[src/rtl/inst_fetch_unit.sv]
// Instruction-fetch master: drives the ROM and buffers {pc, inst} pairs in an in-order queue toward decode.
// Latency: first push two edges after reset release; a pushed entry is visible on id_* the cycle after its fetch.
// Backpressure: a full queue with no pop drops rom_ce and holds pc; a redirect flushes the queue and blocks fetch/pop.
// Optional feature macro FETCH_PERF_EN: enables the queue-full stall and redirect counters on perf_*_o.
module inst_fetch_unit #(
    parameter logic [31:0] RESET_PC    = 32'h0000_0000,
    parameter int          QUEUE_DEPTH = 4
) (
    input  logic                           clk,
    input  logic                           rst,
    output logic                           rom_ce,
    output logic [31:0]                    rom_addr,
    input  logic [31:0]                    rom_inst,
    input  logic                           branch_flag_i,
    input  logic [31:0]                    branch_target_i,
    input  logic                           id_ready_i,
    output logic                           id_valid_o,
    output logic [31:0]                    id_inst_o,
    output logic [31:0]                    id_pc_o,
    output logic [$clog2(QUEUE_DEPTH):0]   queue_count_o,
    output logic [31:0]                    perf_stall_o,
    output logic [31:0]                    perf_flush_o
);

    localparam int PTR_W = $clog2(QUEUE_DEPTH);
    localparam int CNT_W = PTR_W + 1;
    localparam logic [CNT_W-1:0] FULL_CNT = CNT_W'(QUEUE_DEPTH);

    // Architectural fetch state
    logic [31:0]      pc_q, pc_d;
    logic             ce_q;

    // Queue bookkeeping; pointers wrap naturally because the depth is a power of two
    logic [PTR_W-1:0] head_q, head_d;
    logic [PTR_W-1:0] tail_q, tail_d;
    logic [CNT_W-1:0] count_q, count_d;

    // Queue storage; contents need no reset because count gates every read
    logic [31:0]      q_pc_mem   [QUEUE_DEPTH];
    logic [31:0]      q_inst_mem [QUEUE_DEPTH];

    // Per-cycle handshake terms
    logic             not_empty;
    logic             full;
    logic             pop;
    logic             push;
    logic [31:0]      redirect_pc;

    // The low two target bits are discarded on a redirect (word-aligned fetch)
    logic             unused_target_lsbs;
    assign unused_target_lsbs = ^branch_target_i[1:0];

    assign redirect_pc = {branch_target_i[31:2], 2'b00};

    // Output view and fetch decision; a redirect masks both valid and chip enable
    always_comb begin
        not_empty     = (count_q != '0);
        full          = (count_q == FULL_CNT);
        id_valid_o    = not_empty & ~branch_flag_i;
        pop           = id_valid_o & id_ready_i;
        rom_ce        = ce_q & (~full | pop) & ~branch_flag_i;
        push          = rom_ce;
        rom_addr      = pc_q;
        queue_count_o = count_q;
        id_pc_o       = '0;
        id_inst_o     = '0;
        if (not_empty) begin
            id_pc_o   = q_pc_mem[head_q];
            id_inst_o = q_inst_mem[head_q];
        end
    end

    // Next-state for pc and queue pointers; a redirect overrides push and pop
    always_comb begin
        pc_d    = pc_q;
        head_d  = head_q;
        tail_d  = tail_q;
        count_d = count_q;
        if (branch_flag_i) begin
            pc_d    = redirect_pc;
            head_d  = '0;
            tail_d  = '0;
            count_d = '0;
        end else begin
            if (push) begin
                pc_d   = pc_q + 32'd4;
                tail_d = tail_q + PTR_W'(1);
            end
            if (pop) begin
                head_d = head_q + PTR_W'(1);
            end
            case ({push, pop})
                2'b10:   count_d = count_q + CNT_W'(1);
                2'b01:   count_d = count_q - CNT_W'(1);
                default: count_d = count_q;
            endcase
        end
    end

    // State register; reset wins over any redirect in the same cycle
    always_ff @(posedge clk) begin
        if (rst) begin
            pc_q    <= RESET_PC;
            ce_q    <= 1'b0;
            head_q  <= '0;
            tail_q  <= '0;
            count_q <= '0;
        end else begin
            pc_q    <= pc_d;
            ce_q    <= 1'b1;
            head_q  <= head_d;
            tail_q  <= tail_d;
            count_q <= count_d;
        end
    end

    // Tail write of the fetched {pc, inst} pair
    always_ff @(posedge clk) begin
        if (!rst && push) begin
            q_pc_mem[tail_q]   <= pc_q;
            q_inst_mem[tail_q] <= rom_inst;
        end
    end

`ifdef FETCH_PERF_EN
    logic [31:0] stall_cnt_q, stall_cnt_d;
    logic [31:0] flush_cnt_q, flush_cnt_d;

    // Saturating counters: full-queue stall cycles and taken redirects
    always_comb begin
        stall_cnt_d = stall_cnt_q;
        flush_cnt_d = flush_cnt_q;
        if (ce_q && full && !pop && (stall_cnt_q != 32'hFFFF_FFFF)) begin
            stall_cnt_d = stall_cnt_q + 32'd1;
        end
        if (branch_flag_i && (flush_cnt_q != 32'hFFFF_FFFF)) begin
            flush_cnt_d = flush_cnt_q + 32'd1;
        end
    end

    // Counter registers, cleared by reset
    always_ff @(posedge clk) begin
        if (rst) begin
            stall_cnt_q <= '0;
            flush_cnt_q <= '0;
        end else begin
            stall_cnt_q <= stall_cnt_d;
            flush_cnt_q <= flush_cnt_d;
        end
    end

    assign perf_stall_o = stall_cnt_q;
    assign perf_flush_o = flush_cnt_q;
`else
    assign perf_stall_o = '0;
    assign perf_flush_o = '0;
`endif

endmodule

[config.mk]
export PLATFORM = asap7
export DESIGN_NAME = inst_fetch_unit
export DESIGN_NICKNAME = d
export VERILOG_FILES = /design/src/rtl/inst_fetch_unit.sv
export SDC_FILE = /design/constraint.sdc
export NUM_CORES = 1
export LEC_CHECK = 0
export BUFFER_PORTS_ARGS = -buffer_cell BUFx2_ASAP7_75t_R
export CAP_MARGIN = 10
export CORE_ASPECT_RATIO = 0.75
export CORE_MARGIN = 1.5
export CORE_UTILIZATION = 45
export CORNER = TC
export DETAILED_ROUTE_END_ITERATION = 8
export PLACE_DENSITY = 0.67
export SYNTH_ARGS = -nofsm -noshare
export SYNTH_HDL_FRONTEND = slang
export SYNTH_SLANG_ARGS = --single-unit
[constraint.sdc]
# times in ps, capacitances in fF
create_clock -name clk -period 372 [get_ports clk]
set_input_delay 37.2 -clock clk [delete_from_list [all_inputs] [get_ports clk]]
set_output_delay 37.2 -clock clk [all_outputs]
set_load 2 [all_outputs]
==> results of run 1 <==
## cell families (layout without fill, tap and decap cells)
family,count (synthesis),after routing,share of synthesized area [%]
and+or+nand+nor,483,483,20.6
other,1,68,0.0211
DFF,288,288,40.6
AOI/OAI and AO/OA,532,532,26.8
buffers and inverters,381,519,11.3
xor gates and xnor gates,8,8,0.627
## routing by layer
metal	global-route usage, %	wire length [µm]	vias up	share of wire [%]
M1	-	-	5824	-
M2	22.7	1980	8147	41
M3	17.8	2180	908	45
M4	2.11	465	183	9.7
M5	1.88	180	0	3.7
M6	0	0	0	0
M7	0	0	-	0
## metrics by stage
stage | TNS, ps | area [µm²] | hold WS (ps) | util (%) | instances
floorplan | 0 | 210 | 45.4 | - | 1760
global placement | 0 | 215 | 54.4 | 47.3 | 1892
detailed placement | 0 | 215 | 54.9 | 47.3 | 1892
CTS | 0 | 229 | 0.320 | 50.5 | 2021
global route | -13.4 | 233 | 0.294 | 51.3 | 2034
finish | -301 | 233 | 2.92 | 51.3 | 2034
## worst min path at each step
stage                         startpoint                     endpoint  cells past startpoint
2_1_floorplan               rom_inst[23]  q_inst_mem[1][23]$_DFFE_PP_                      1
3_3_place_gp   q_pc_mem[1][24]$_DFFE_PP_    q_pc_mem[1][24]$_DFFE_PP_                      1
3_5_place_dp    q_pc_mem[1][7]$_DFFE_PP_     q_pc_mem[1][7]$_DFFE_PP_                      1
4_1_cts               branch_target_i[3]     rom_addr[3]$_SDFFE_PP0P_                      3
5_1_grt              branch_target_i[20]    rom_addr[20]$_SDFFE_PP0P_                      3
6_report             branch_target_i[20]    rom_addr[20]$_SDFFE_PP0P_                      3
## where the power goes
group | internal [mW] | switching (mW)
logic | 0.245 | 0.168
clock network | 0.340 | 0.321
registers | 1.09 | 0.0914
total | 1.67 | 0.581
## cell usage after synthesis (14+ instances only)
cell and instances:
DFFHQNx1_ASAP7_75t_R 288, NAND2x1_ASAP7_75t_R 234, BUFx2_ASAP7_75t_R 189, OA21x2_ASAP7_75t_R 176, INVx1_ASAP7_75t_R 168, AO21x1_ASAP7_75t_R 143
OA211x2_ASAP7_75t_R 132, AND2x2_ASAP7_75t_R 101, NOR2x1_ASAP7_75t_R 81, AOI21x1_ASAP7_75t_R 40, OR3x1_ASAP7_75t_R 21, BUFx3_ASAP7_75t_R 18
AO32x1_ASAP7_75t_R 17, AND3x1_ASAP7_75t_R 14, OR4x1_ASAP7_75t_R 14
## registers in the layout, indices dropped and copies added (netlist names), named ones only
| register | flops |
|---|---|
| q_inst_mem | 128 |
| q_pc_mem | 120 |
| tail_q | 2 |
| rom_addr | 30 |
| ce_q | 1 |
| queue_count_o | 3 |
| head_q | 2 |
## cell type report
| type | instances | area share (%) |
|---|---|---|
| clock buffers | 25 | 2.60 |
| multi-input cells | 1023 | 43.2 |
| clock inverters | 2 | 0.0940 |
| repair buffers | 323 | 11.9 |
| flip-flops and latches | 288 | 36.1 |
| tie cells | 68 | 1.28 |
| inverters | 169 | 3.20 |
| well taps | 136 | 1.70 |
## critical path: stages, from the launching register on
cell and delay, ps:
DFFHQNx3_ASAP7_75t_R 73, BUFx6f_ASAP7_75t_R 26, BUFx16f_ASAP7_75t_R 25, OA211x2_ASAP7_75t_R 66, OA21x2_ASAP7_75t_R 25, BUFx2_ASAP7_75t_R 21
## what timing repair did
item,CTS,global route
resized for setup,18,37
pin swaps,32,18
endpoints found under the setup margin,64,58
setup buffers,4,5
endpoints found under the hold margin,158,1
hold buffers,97,1
cloned,1,7
==> metrics.txt, run 1 <==
# TYPE chip_impl_metric gauge
chip_impl_info{name="outcome",value="complete, but fails checks"} 1
chip_impl_info{name="failed_checks",value="negative setup slack"} 1
chip_impl_metric{name="drtPass1Iterations",unit=""} 4
chip_impl_info{name="ys_dominant_reg_cell",value="DFFHQNx1_ASAP7_75t_R"} 1
chip_impl_metric{name="power.ir.vdd_worst",unit="mV"} 3.44
chip_impl_metric{name="placeableCoreArea",unit="µm²"} 454
chip_impl_info{name="critical_path.reg2reg.startpoint",value="queue_count_o[1]$_SDFFE_PP0P_"} 1
chip_impl_info{name="timing.hold.worst.class",value="input pin to register"} 1
chip_impl_metric{name="synth_area_per_cell",unit="µm²"} 0.122
chip_impl_metric{name="sequential_cell_area",unit="µm²"} 84.1
chip_impl_metric{name="power_density",unit="nW/µm²"} 9680
chip_impl_metric{name="critical_path_peak_fanout",unit=""} 69
chip_impl_metric{name="period_minus_slack",unit="ps"} 409
chip_impl_metric{name="largest_net_degree_at_the_start_of_global_routing",unit=""} 70
chip_impl_metric{name="hpwlAfterDp",unit="mm"} 3.00
chip_impl_metric{name="die_area",unit="µm²"} 599
chip_impl_metric{name="grt-ovfl-total",unit=""} 0
chip_impl_metric{name="rr_worst_depth",unit=""} 9
chip_impl_metric{name="timing.final.max_slew_violations",unit=""} 0
chip_impl_metric{name="globalplace.congestion",unit=""} 0.553
chip_impl_metric{name="detailroute.via_count",unit=""} 15100
chip_impl_info{name="synth.area.top_cells",value="DFFHQNx1_ASAP7_75t_R, NAND2x1_ASAP7_75t_R, OA21x2_ASAP7_75t_R, OA211x2_ASAP7_75t_R, BUFx2_ASAP7_75t_R"} 1
chip_impl_metric{name="warnings_from_yosys",unit=""} 1
chip_impl_metric{name="worst_setup_hold_path_clk_slew",unit="ps"} 17
chip_impl_metric{name="drt_iter0_drc",unit=""} 290
chip_impl_metric{name="timing.final.setup_violations",unit=""} 15
chip_impl_info{name="layout.cells.most_common",value="DFFHQNx1_ASAP7_75t_R"} 1
chip_impl_metric{name="synth_async_sr_flop_share",unit="%"} 0
chip_impl_info{name="highest_count_cells_in_the_layout_ignoring_fill_and_taps",value="DFFHQNx1_ASAP7_75t_R, BUFx2_ASAP7_75t_R, NAND2x1_ASAP7_75t_R, OA21x2_ASAP7_75t_R, INVx1_ASAP7_75t_R"} 1
chip_impl_metric{name="yosys_register_bits",unit=""} 288
chip_impl_metric{name="finish.net_count",unit=""} 1958
chip_impl_metric{name="hold_violation_count_in_the_final_report",unit=""} 0
chip_impl_info{name="buffer_type_at_the_clock_tree_root",value="BUFx8_ASAP7_75t_R"} 1
chip_impl_metric{name="ctsHtreeMaxLevel",unit=""} 1
chip_impl_metric{name="yosysUniqueCellTypes",unit=""} 32
chip_impl_metric{name="dp_worst_setup_slack",unit="ps"} 22.8
chip_impl_info{name="grt_setup_unrepaired",value="yes"} 1
chip_impl_metric{name="total_leakage_power",unit="nW"} 233
chip_impl_info{name="synth_top_cell_by_area",value="DFFHQNx1_ASAP7_75t_R"} 1
chip_impl_metric{name="critPathRequiredTime",unit="ps"} 335
chip_impl_info{name="crit-reg2reg-capture",value="rom_addr[13]$_SDFFE_PP0P_"} 1
chip_impl_metric{name="worst_slack",unit="ps"} -37.2
chip_impl_metric{name="worst_ep_arrival_time",unit="ps"} 372
chip_impl_info{name="worst_setup_path_end_kind",value="output pin"} 1
chip_impl_metric{name="synth_top_cell_area_share",unit="%"} 40.6
chip_impl_metric{name="timing_limited_maximum_frequency",unit="MHz"} 2440
chip_impl_metric{name="timing_worst_slew_pin_value",unit="ps"} 158
chip_impl_info{name="tritoncts",value="done"} 1
chip_impl_metric{name="io_pins",unit=""} 233
chip_impl_metric{name="slew-limit-headroom",unit="%"} 50.7
chip_impl_info{name="cp-endpoint",value="id_pc_o[16]"} 1
chip_impl_metric{name="worst_clock_skew",unit="ps"} 8.98
chip_impl_metric{name="via_count_of_the_first_global_routing_pass",unit=""} 13400
chip_impl_metric{name="core.rowCount",unit=""} 68
chip_impl_metric{name="port_buffers",unit=""} 162
chip_impl_metric{name="numCtsBuffers",unit=""} 17
chip_impl_metric{name="finalWirelength",unit="mm"} 4.81
chip_impl_metric{name="final.fill_count",unit=""} 2310
chip_impl_metric{name="initial_utilization",unit="%"} 45.6
chip_impl_metric{name="setup_slack_of_the_worst_register_to_register_path",unit="ps"} 19
chip_impl_metric{name="routed_via_density",unit=""} 7.41
chip_impl_metric{name="routedWlPerCell",unit="µm"} 2.36
chip_impl_metric{name="synth.yosys.seq_area_share",unit="%"} 40.6
chip_impl_metric{name="syn2layout_area_growth",unit="%"} 12.5
chip_impl_metric{name="multi_input_comb_area",unit="µm²"} 100
chip_impl_metric{name="chipWidth",unit="µm"} 27.8
chip_impl_metric{name="clock_sinks",unit=""} 288
chip_impl_metric{name="antenna_fix_cells",unit=""} 0
chip_impl_metric{name="grt_pass1_wl",unit="mm"} 7.09
chip_impl_metric{name="route.detailed.drc",unit=""} 0
chip_impl_metric{name="worst_skew_pair.late_latency",unit="ps"} 87
chip_impl_metric{name="maxCapViolations",unit=""} 0
chip_impl_info{name="crit_path_start_kind",value="register"} 1
chip_impl_metric{name="cts_buffer_depth",unit=""} 3
chip_impl_info{name="criticalPathCategory",value="register to output pin"} 1
chip_impl_metric{name="final_antenna_net_count",unit=""} 0
chip_impl_metric{name="netlist_instances",unit=""} 1693
chip_impl_metric{name="min_period_over_period",unit="%"} 110
chip_impl_metric{name="die_height",unit="µm"} 21.6
chip_impl_metric{name="globalRouteTotalUtil",unit="%"} 9.14
chip_impl_metric{name="drive_gt1_share",unit="%"} 42.2
chip_impl_metric{name="power.total",unit="mW"} 2.25
chip_impl_metric{name="netlist_area",unit="µm²"} 207
No activity file was read; power rests on OpenSTA's default activity.
==> run 2: changes to the inputs <==
Settings changed: CORE_MARGIN 1.5 to not set, HOLD_SLACK_MARGIN set to 15.0.
==> metrics.txt, run 2 (synthesis results as in run 1) <==
# TYPE chip_impl_metric gauge
chip_impl_info{name="criticalPathCategory",value="register to output pin"} 1
chip_impl_info{name="timing.hold.worst.class",value="input pin to register"} 1
chip_impl_metric{name="drt_iter0_drc",unit=""} 410
chip_impl_metric{name="chipWidth",unit="µm"} 26.8
chip_impl_metric{name="largest_reg_flops",unit=""} 128
chip_impl_metric{name="placeableCoreArea",unit="µm²"} 454
chip_impl_metric{name="detailroute.via_count",unit=""} 15400
chip_impl_metric{name="hpwlAfterDp",unit="mm"} 2.89
chip_impl_metric{name="globalplace.congestion",unit=""} 0.544
chip_impl_metric{name="slew-limit-headroom",unit="%"} 47.6
chip_impl_info{name="crit_path_top_delay_cell",value="DFFHQNx3_ASAP7_75t_R"} 1
chip_impl_metric{name="timing.final.setup_violations",unit=""} 0
chip_impl_metric{name="port_buffers",unit=""} 162
chip_impl_metric{name="drtPass1Iterations",unit=""} 4
chip_impl_metric{name="total_leakage_power",unit="nW"} 235
chip_impl_info{name="buffer_type_at_the_clock_tree_root",value="BUFx8_ASAP7_75t_R"} 1
chip_impl_metric{name="core.rowCount",unit=""} 68
chip_impl_info{name="crit_path_start_kind",value="register"} 1
chip_impl_metric{name="numCtsBuffers",unit=""} 17
chip_impl_metric{name="switch_share",unit="%"} 25.4
chip_impl_metric{name="initial_utilization",unit="%"} 45.6
chip_impl_metric{name="power_report.internal_total",unit="mW"} 1.73
chip_impl_metric{name="worst_setup_hold_path_clk_slew",unit="ps"} 17
chip_impl_metric{name="globalRouteTotalUtil",unit="%"} 9.90
chip_impl_metric{name="io_pins",unit=""} 233
chip_impl_metric{name="timing.final.max_slew_violations",unit=""} 0
chip_impl_info{name="critical-path-top-delay-family",value="buffers and inverters"} 1
chip_impl_metric{name="final_antenna_net_count",unit=""} 0
chip_impl_metric{name="timing_limited_maximum_frequency",unit="MHz"} 2740
chip_impl_metric{name="grt_pass1_wl",unit="mm"} 7.16
chip_impl_metric{name="setup_tns",unit="ps"} 0
chip_impl_metric{name="finish.net_count",unit=""} 2050
chip_impl_metric{name="route.detailed.drc",unit=""} 0
chip_impl_metric{name="antenna_fix_cells",unit=""} 0
chip_impl_metric{name="ctsHtreeMaxLevel",unit=""} 1
chip_impl_metric{name="worstPathBufferInverterCount",unit=""} 3
chip_impl_metric{name="final.fill_count",unit=""} 2317
chip_impl_metric{name="clockPowerShare",unit="%"} 30.4
chip_impl_info{name="highest_count_cells_in_the_layout_ignoring_fill_and_taps",value="BUFx2_ASAP7_75t_R, DFFHQNx1_ASAP7_75t_R, NAND2x1_ASAP7_75t_R, OA21x2_ASAP7_75t_R, INVx1_ASAP7_75t_R"} 1
chip_impl_metric{name="drive_gt1_share",unit="%"} 44.1
chip_impl_info{name="layout.cells.most_common",value="BUFx2_ASAP7_75t_R"} 1
chip_impl_metric{name="placed_cell_count",unit=""} 1899
chip_impl_metric{name="sequentialPowerShare",unit="%"} 50.4
chip_impl_metric{name="multi_input_comb_area",unit="µm²"} 99.6
chip_impl_metric{name="timing_worst_slew_pin_value",unit="ps"} 168
chip_impl_metric{name="maxCapViolations",unit=""} 0
chip_impl_metric{name="routed_via_density",unit=""} 7.23
chip_impl_metric{name="worst_skew_pair.late_latency",unit="ps"} 86
chip_impl_metric{name="setup_slack_of_the_worst_register_to_register_path",unit="ps"} 21
chip_impl_info{name="top_register",value="q_inst_mem"} 1
chip_impl_metric{name="worst_ep_arrival_time",unit="ps"} 328
chip_impl_metric{name="die_height",unit="µm"} 20.6
chip_impl_metric{name="post_dp_cell_area",unit="µm²"} 216
chip_impl_metric{name="die_area",unit="µm²"} 551
chip_impl_metric{name="critPathRequiredTime",unit="ps"} 335
chip_impl_metric{name="routedWlPerCell",unit="µm"} 2.18
chip_impl_metric{name="via_count_of_the_first_global_routing_pass",unit=""} 14100
chip_impl_metric{name="combinationalPowerShare",unit="%"} 19.1
chip_impl_info{name="tritoncts",value="done"} 1
chip_impl_metric{name="clock_sinks",unit=""} 288
chip_impl_metric{name="period_minus_slack",unit="ps"} 366
chip_impl_metric{name="critical_path_peak_fanout",unit=""} 36
chip_impl_metric{name="power.ir.vdd_worst",unit="mV"} 4.39
chip_impl_metric{name="worst_slack",unit="ps"} 6.43
chip_impl_metric{name="min_period_over_period",unit="%"} 98.3
chip_impl_metric{name="sequential_cell_area",unit="µm²"} 84.0
chip_impl_metric{name="power_density",unit="nW/µm²"} 9770
chip_impl_metric{name="hold_violation_count_in_the_final_report",unit=""} 0
chip_impl_metric{name="grt-ovfl-total",unit=""} 0
chip_impl_metric{name="post-route-cell-area",unit="µm²"} 238
chip_impl_metric{name="largest_net_degree_at_the_start_of_global_routing",unit=""} 93
chip_impl_metric{name="syn2layout_area_growth",unit="%"} 15.0
chip_impl_metric{name="cts_buffer_depth",unit=""} 3
chip_impl_info{name="grt_setup_unrepaired",value="no"} 1
chip_impl_metric{name="dp_worst_setup_slack",unit="ps"} 30.7
chip_impl_metric{name="finalWirelength",unit="mm"} 4.63
chip_impl_metric{name="cpPeakStageDelay",unit="ps"} 74
chip_impl_info{name="critical_path.cell_chain",value="BUFx6f, BUFx10, OA211x2, OA21x2, BUFx2"} 1
chip_impl_metric{name="stdcell_count",unit=""} 2127
chip_impl_info{name="outcome",value="complete, no violations"} 1
chip_impl_info{name="worst_setup_path_end_kind",value="output pin"} 1
chip_impl_metric{name="worst_clock_skew",unit="ps"} 9.04
chip_impl_metric{name="net-switching-power",unit="mW"} 0.591
## run 2: cell count changes in the layout (fill, tap and decap cells not counted), sizes merged
cell,previous run,this run
CKINVDC,0,1
INV,171,172
BUF,348,439
## run 2: path summary, 6_finish.rpt
check / start / depth (start not counted) / end
setup / recovery: register / 5 / id_pc_o[12]
hold / removal: branch_target_i[2] / 5 / rom_addr[2]$_SDFFE_PP0P_
setup reg to reg: queue_count_o[1]$_SDFFE_PP0P_ / 7 / q_inst_mem[1][9]$_DFFE_PP_
hold reg to reg: q_pc_mem[1][22]$_DFFE_PP_ / 1 / q_pc_mem[1][22]$_DFFE_PP_
## run 2: per-stage QoR
step / total power, mW / utilization, % / hold WS, ps
after floorplan: 1.54 / - / 45.4
after global placement: 1.59 / 47.5 / 54.3
final: 2.33 / 52.4 / 22.7
after detailed placement: 1.59 / 47.5 / 54.9
after CTS: 2.33 / 52.4 / 17.4
after global routing: 2.38 / 52.4 / 17.2
## run 2: layout make-up
type,count,share of cell area (%)
Tap cell,136,1.67
Inverter,169,3.12
Clock buffer,24,2.77
Multi-Input combinational cell,1023,41.8
Clock inverter,4,0.227
Tie cell,68,1.25
Timing Repair Buffer,415,13.8
Sequential cell,288,35.3
## run 2: per-layer routing
layer	up-vias	GRT usage [%]	wire length (µm)
M1	6008	-	-
M5	0	2.09	161
M3	834	19.9	2220
M6	0	0	0
M4	200	1.99	386
M2	8337	24.2	1860
M7	-	0	0
## run 2: worst register-to-register path, stage delays in order (launching register included)
cell                  delay (ps)
DFFHQNx2_ASAP7_75t_R          75
NAND2x2_ASAP7_75t_R           28
OA211x2_ASAP7_75t_R           61
AND3x1_ASAP7_75t_R            42
BUFx6f_ASAP7_75t_R            52
NOR2x1_ASAP7_75t_R            44
AO21x1_ASAP7_75t_R            25
BUFx2_ASAP7_75t_R             19
## run 2: repair_timing
item / CTS / global route
setup buffers: 4 / 1
pin swaps: 0 / 2
endpoints found under the setup margin: 63 / 33
endpoints found under the hold margin: 163 / 1
resized for setup: 9 / 4
hold buffers: 194 / 1
## run 2: power groups by stage
stage | combinational, mW | clock, mW | sequential, mW
after floorplan | 0.347 | 0 | 1.19
after global placement | 0.385 | 0 | 1.20
after detailed placement | 0.388 | 0 | 1.20
after CTS | 0.443 | 0.713 | 1.17
after global routing | 0.469 | 0.738 | 1.18
final | 0.445 | 0.707 | 1.17
==> run 3: changes to the inputs <==
Settings changed: BUFFER_PORTS_ARGS -buffer_cell BUFx2_ASAP7_75t_R to not set, CTS_BUF_LIST set to BUFx8_ASAP7_75t_R, DONT_BUFFER_PORTS set to 1, PLACE_DENSITY 0.67 to 0.62.
==> metrics.txt, run 3 (synthesis results as in run 1) <==
# TYPE chip_impl_metric gauge
chip_impl_info{name="outcome",value="complete, no violations"} 1
chip_impl_metric{name="timing.final.max_slew_violations",unit=""} 0
chip_impl_metric{name="post_dp_cell_area",unit="µm²"} 203
chip_impl_metric{name="worst_ep_arrival_time",unit="ps"} 327
chip_impl_info{name="worst_setup_path_end_kind",value="output pin"} 1
chip_impl_metric{name="routedWlPerCell",unit="µm"} 2.29
chip_impl_metric{name="critical_path_peak_fanout",unit=""} 55
chip_impl_metric{name="die_area",unit="µm²"} 551
chip_impl_metric{name="final.fill_count",unit=""} 2389
chip_impl_metric{name="cts_buffer_depth",unit=""} 3
chip_impl_info{name="crit_path_top_delay_cell",value="DFFHQNx3_ASAP7_75t_R"} 1
chip_impl_metric{name="rr_worst_depth",unit=""} 8
chip_impl_info{name="grt_setup_unrepaired",value="no"} 1
chip_impl_info{name="highest_count_cells_in_the_layout_ignoring_fill_and_taps",value="DFFHQNx1_ASAP7_75t_R, BUFx2_ASAP7_75t_R, NAND2x1_ASAP7_75t_R, INVx1_ASAP7_75t_R, OA21x2_ASAP7_75t_R"} 1
chip_impl_metric{name="detailroute.via_count",unit=""} 15000
chip_impl_metric{name="cpPeakStageDelay",unit="ps"} 93
chip_impl_metric{name="dr_wl_m4",unit="µm"} 442
chip_impl_metric{name="dp_worst_setup_slack",unit="ps"} 45.2
chip_impl_metric{name="drt_iter0_drc",unit=""} 279
chip_impl_metric{name="drive_gt1_share",unit="%"} 41.1
chip_impl_info{name="layout.cells.most_common",value="DFFHQNx1_ASAP7_75t_R"} 1
chip_impl_metric{name="power.ir.vdd_worst",unit="mV"} 2.66
chip_impl_metric{name="wl_m2",unit="mm"} 1.93
chip_impl_metric{name="timing_worst_slew_pin_value",unit="ps"} 168
chip_impl_metric{name="worst_skew_pair.late_latency",unit="ps"} 81
chip_impl_metric{name="drtPass1Iterations",unit=""} 4
chip_impl_info{name="timing.hold.worst.class",value="input pin to register"} 1
chip_impl_metric{name="antenna_fix_cells",unit=""} 0
chip_impl_metric{name="routed_via_density",unit=""} 7.30
chip_impl_metric{name="hpwlAfterDp",unit="mm"} 2.87
chip_impl_metric{name="total_leakage_power",unit="nW"} 220
chip_impl_info{name="buffer_type_at_the_clock_tree_root",value="BUFx8_ASAP7_75t_R"} 1
chip_impl_metric{name="placeableCoreArea",unit="µm²"} 454
chip_impl_metric{name="setup_tns",unit="ps"} 0
chip_impl_metric{name="grt-ovfl-total",unit=""} 0
chip_impl_info{name="critical_path.cell_chain",value="BUFx12f, OA211x2, OA21x2"} 1
chip_impl_metric{name="finalWirelength",unit="mm"} 4.71
chip_impl_metric{name="worst_slack",unit="ps"} 8.25
chip_impl_metric{name="ctsHtreeMaxLevel",unit=""} 2
chip_impl_metric{name="worst_clock_skew",unit="ps"} 4.88
chip_impl_metric{name="timing.final.setup_violations",unit=""} 0
chip_impl_metric{name="critPathRequiredTime",unit="ps"} 335
chip_impl_metric{name="final_antenna_net_count",unit=""} 0
chip_impl_metric{name="slew-limit-headroom",unit="%"} 47.4
chip_impl_metric{name="detailroute.wirelength.m3",unit="mm"} 2.12
chip_impl_metric{name="setup_slack_of_the_worst_register_to_register_path",unit="ps"} 12
chip_impl_metric{name="globalplace.congestion",unit=""} 0.552
chip_impl_metric{name="period_minus_slack",unit="ps"} 364
chip_impl_metric{name="die_height",unit="µm"} 20.6
chip_impl_metric{name="timing_limited_maximum_frequency",unit="MHz"} 2750
chip_impl_metric{name="finish.utilization",unit="%"} 50.7
chip_impl_metric{name="post-route-cell-area",unit="µm²"} 230
chip_impl_metric{name="io_pins",unit=""} 233
chip_impl_metric{name="port_buffers",unit=""} 0
chip_impl_metric{name="grt_pass1_wl",unit="mm"} 7.19
chip_impl_info{name="capture_endpoint_of_the_worst_hold_path",value="rom_addr[3]$_SDFFE_PP0P_"} 1
chip_impl_metric{name="numCtsBuffers",unit=""} 36
chip_impl_metric{name="via_count_of_the_first_global_routing_pass",unit=""} 13700
chip_impl_info{name="top_register",value="q_inst_mem"} 1
chip_impl_metric{name="largest_net_degree_at_the_start_of_global_routing",unit=""} 68
chip_impl_metric{name="largest_reg_flops",unit=""} 128
chip_impl_metric{name="finish.net_count",unit=""} 1964
chip_impl_info{name="criticalPathCategory",value="register to output pin"} 1
chip_impl_metric{name="globalRouteTotalUtil",unit="%"} 10.2
chip_impl_metric{name="hold_violation_count_in_the_final_report",unit=""} 0
chip_impl_info{name="tritoncts",value="done"} 1
chip_impl_metric{name="whs_path_depth",unit=""} 4
chip_impl_metric{name="route.detailed.drc",unit=""} 0
chip_impl_info{name="critical-path-top-delay-family",value="flip-flops"} 1
chip_impl_metric{name="power_density",unit="nW/µm²"} 10100
chip_impl_metric{name="min_period_over_period",unit="%"} 97.8
chip_impl_metric{name="worst-path-stages",unit=""} 3
chip_impl_info{name="worstHoldStart",value="branch_target_i[3]"} 1
chip_impl_metric{name="worst_setup_hold_path_clk_slew",unit="ps"} 14
chip_impl_metric{name="syn2layout_area_growth",unit="%"} 11.2
chip_impl_info{name="crit_path_start_kind",value="register"} 1
chip_impl_metric{name="clock_sinks",unit=""} 288
chip_impl_metric{name="maxCapViolations",unit=""} 0
chip_impl_metric{name="core.rowCount",unit=""} 68
chip_impl_metric{name="chipWidth",unit="µm"} 26.8
chip_impl_info{name="crit-reg2reg-capture",value="rom_addr[7]$_SDFFE_PP0P_"} 1
chip_impl_info{name="critical_path.reg2reg.startpoint",value="queue_count_o[1]$_SDFFE_PP0P_"} 1
chip_impl_metric{name="initial_utilization",unit="%"} 45.6
chip_impl_metric{name="worstPathBufferInverterCount",unit=""} 1
## run 3: where the power goes
part | internal (mW) | switching, mW
Combinational | 0.271 | 0.176
Clock | 0.373 | 0.326
Sequential | 1.09 | 0.0875
## run 3: worst max path at each step
stage	slack, ps	to
detailed placement	45	rom_addr[7]$_SDFFE_PP0P_
global route	0.7	id_inst_o[1]
global placement	48	rom_addr[7]$_SDFFE_PP0P_
CTS	3	id_pc_o[24]
floorplan	73	q_pc_mem[0][19]$_DFFE_PP_
finish	8	id_inst_o[8]
## run 3: metal layers
layer | GRT usage [%] | share of wire (%) | vias up
M1 | - | - | 5846
M2 | 24.5 | 41 | 8065
M3 | 19.3 | 45 | 827
M4 | 3.08 | 9.4 | 236
M5 | 3.03 | 4.4 | 0
M6 | 0 | 0 | 0
M7 | 0 | 0 | -
## run 3: cell type report
type / instances / area, µm² / share of cell area [%]
clock inverter: 17 / 0.816 / 0.355
tie: 68 / 2.97 / 1.29
timing repair buffer: 310 / 24.3 / 10.6
multi-input combinational: 1023 / 99.7 / 43.3
sequential: 288 / 84.0 / 36.5
clock buffer: 40 / 7.00 / 3.04
tap: 136 / 3.97 / 1.72
inverter: 169 / 7.42 / 3.22
## run 3: tightest hold or removal path, stage by stage
cell and delay (ps):
BUFx2_ASAP7_75t_R 15, BUFx2_ASAP7_75t_R 18, OA211x2_ASAP7_75t_R 30, BUFx2_ASAP7_75t_R 18
## run 3: timing repair
item	in CTS	in global routing
setup buffers	0	1
resized for setup	2	13
hold buffers	262	0
gates cloned	0	0
pin swaps	0	4
endpoints found under the hold margin	168	0
endpoints found under the setup margin	52	63
## run 3: per-stage QoR
step	hold WS, ps	cells	total power [mW]
floorplan	45.4	1760	1.54
global placement	34.4	1732	1.55
detailed placement	34.5	1732	1.55
CTS	18.9	2051	2.33
global route	19.2	2051	2.39
finish	25.1	2051	2.32
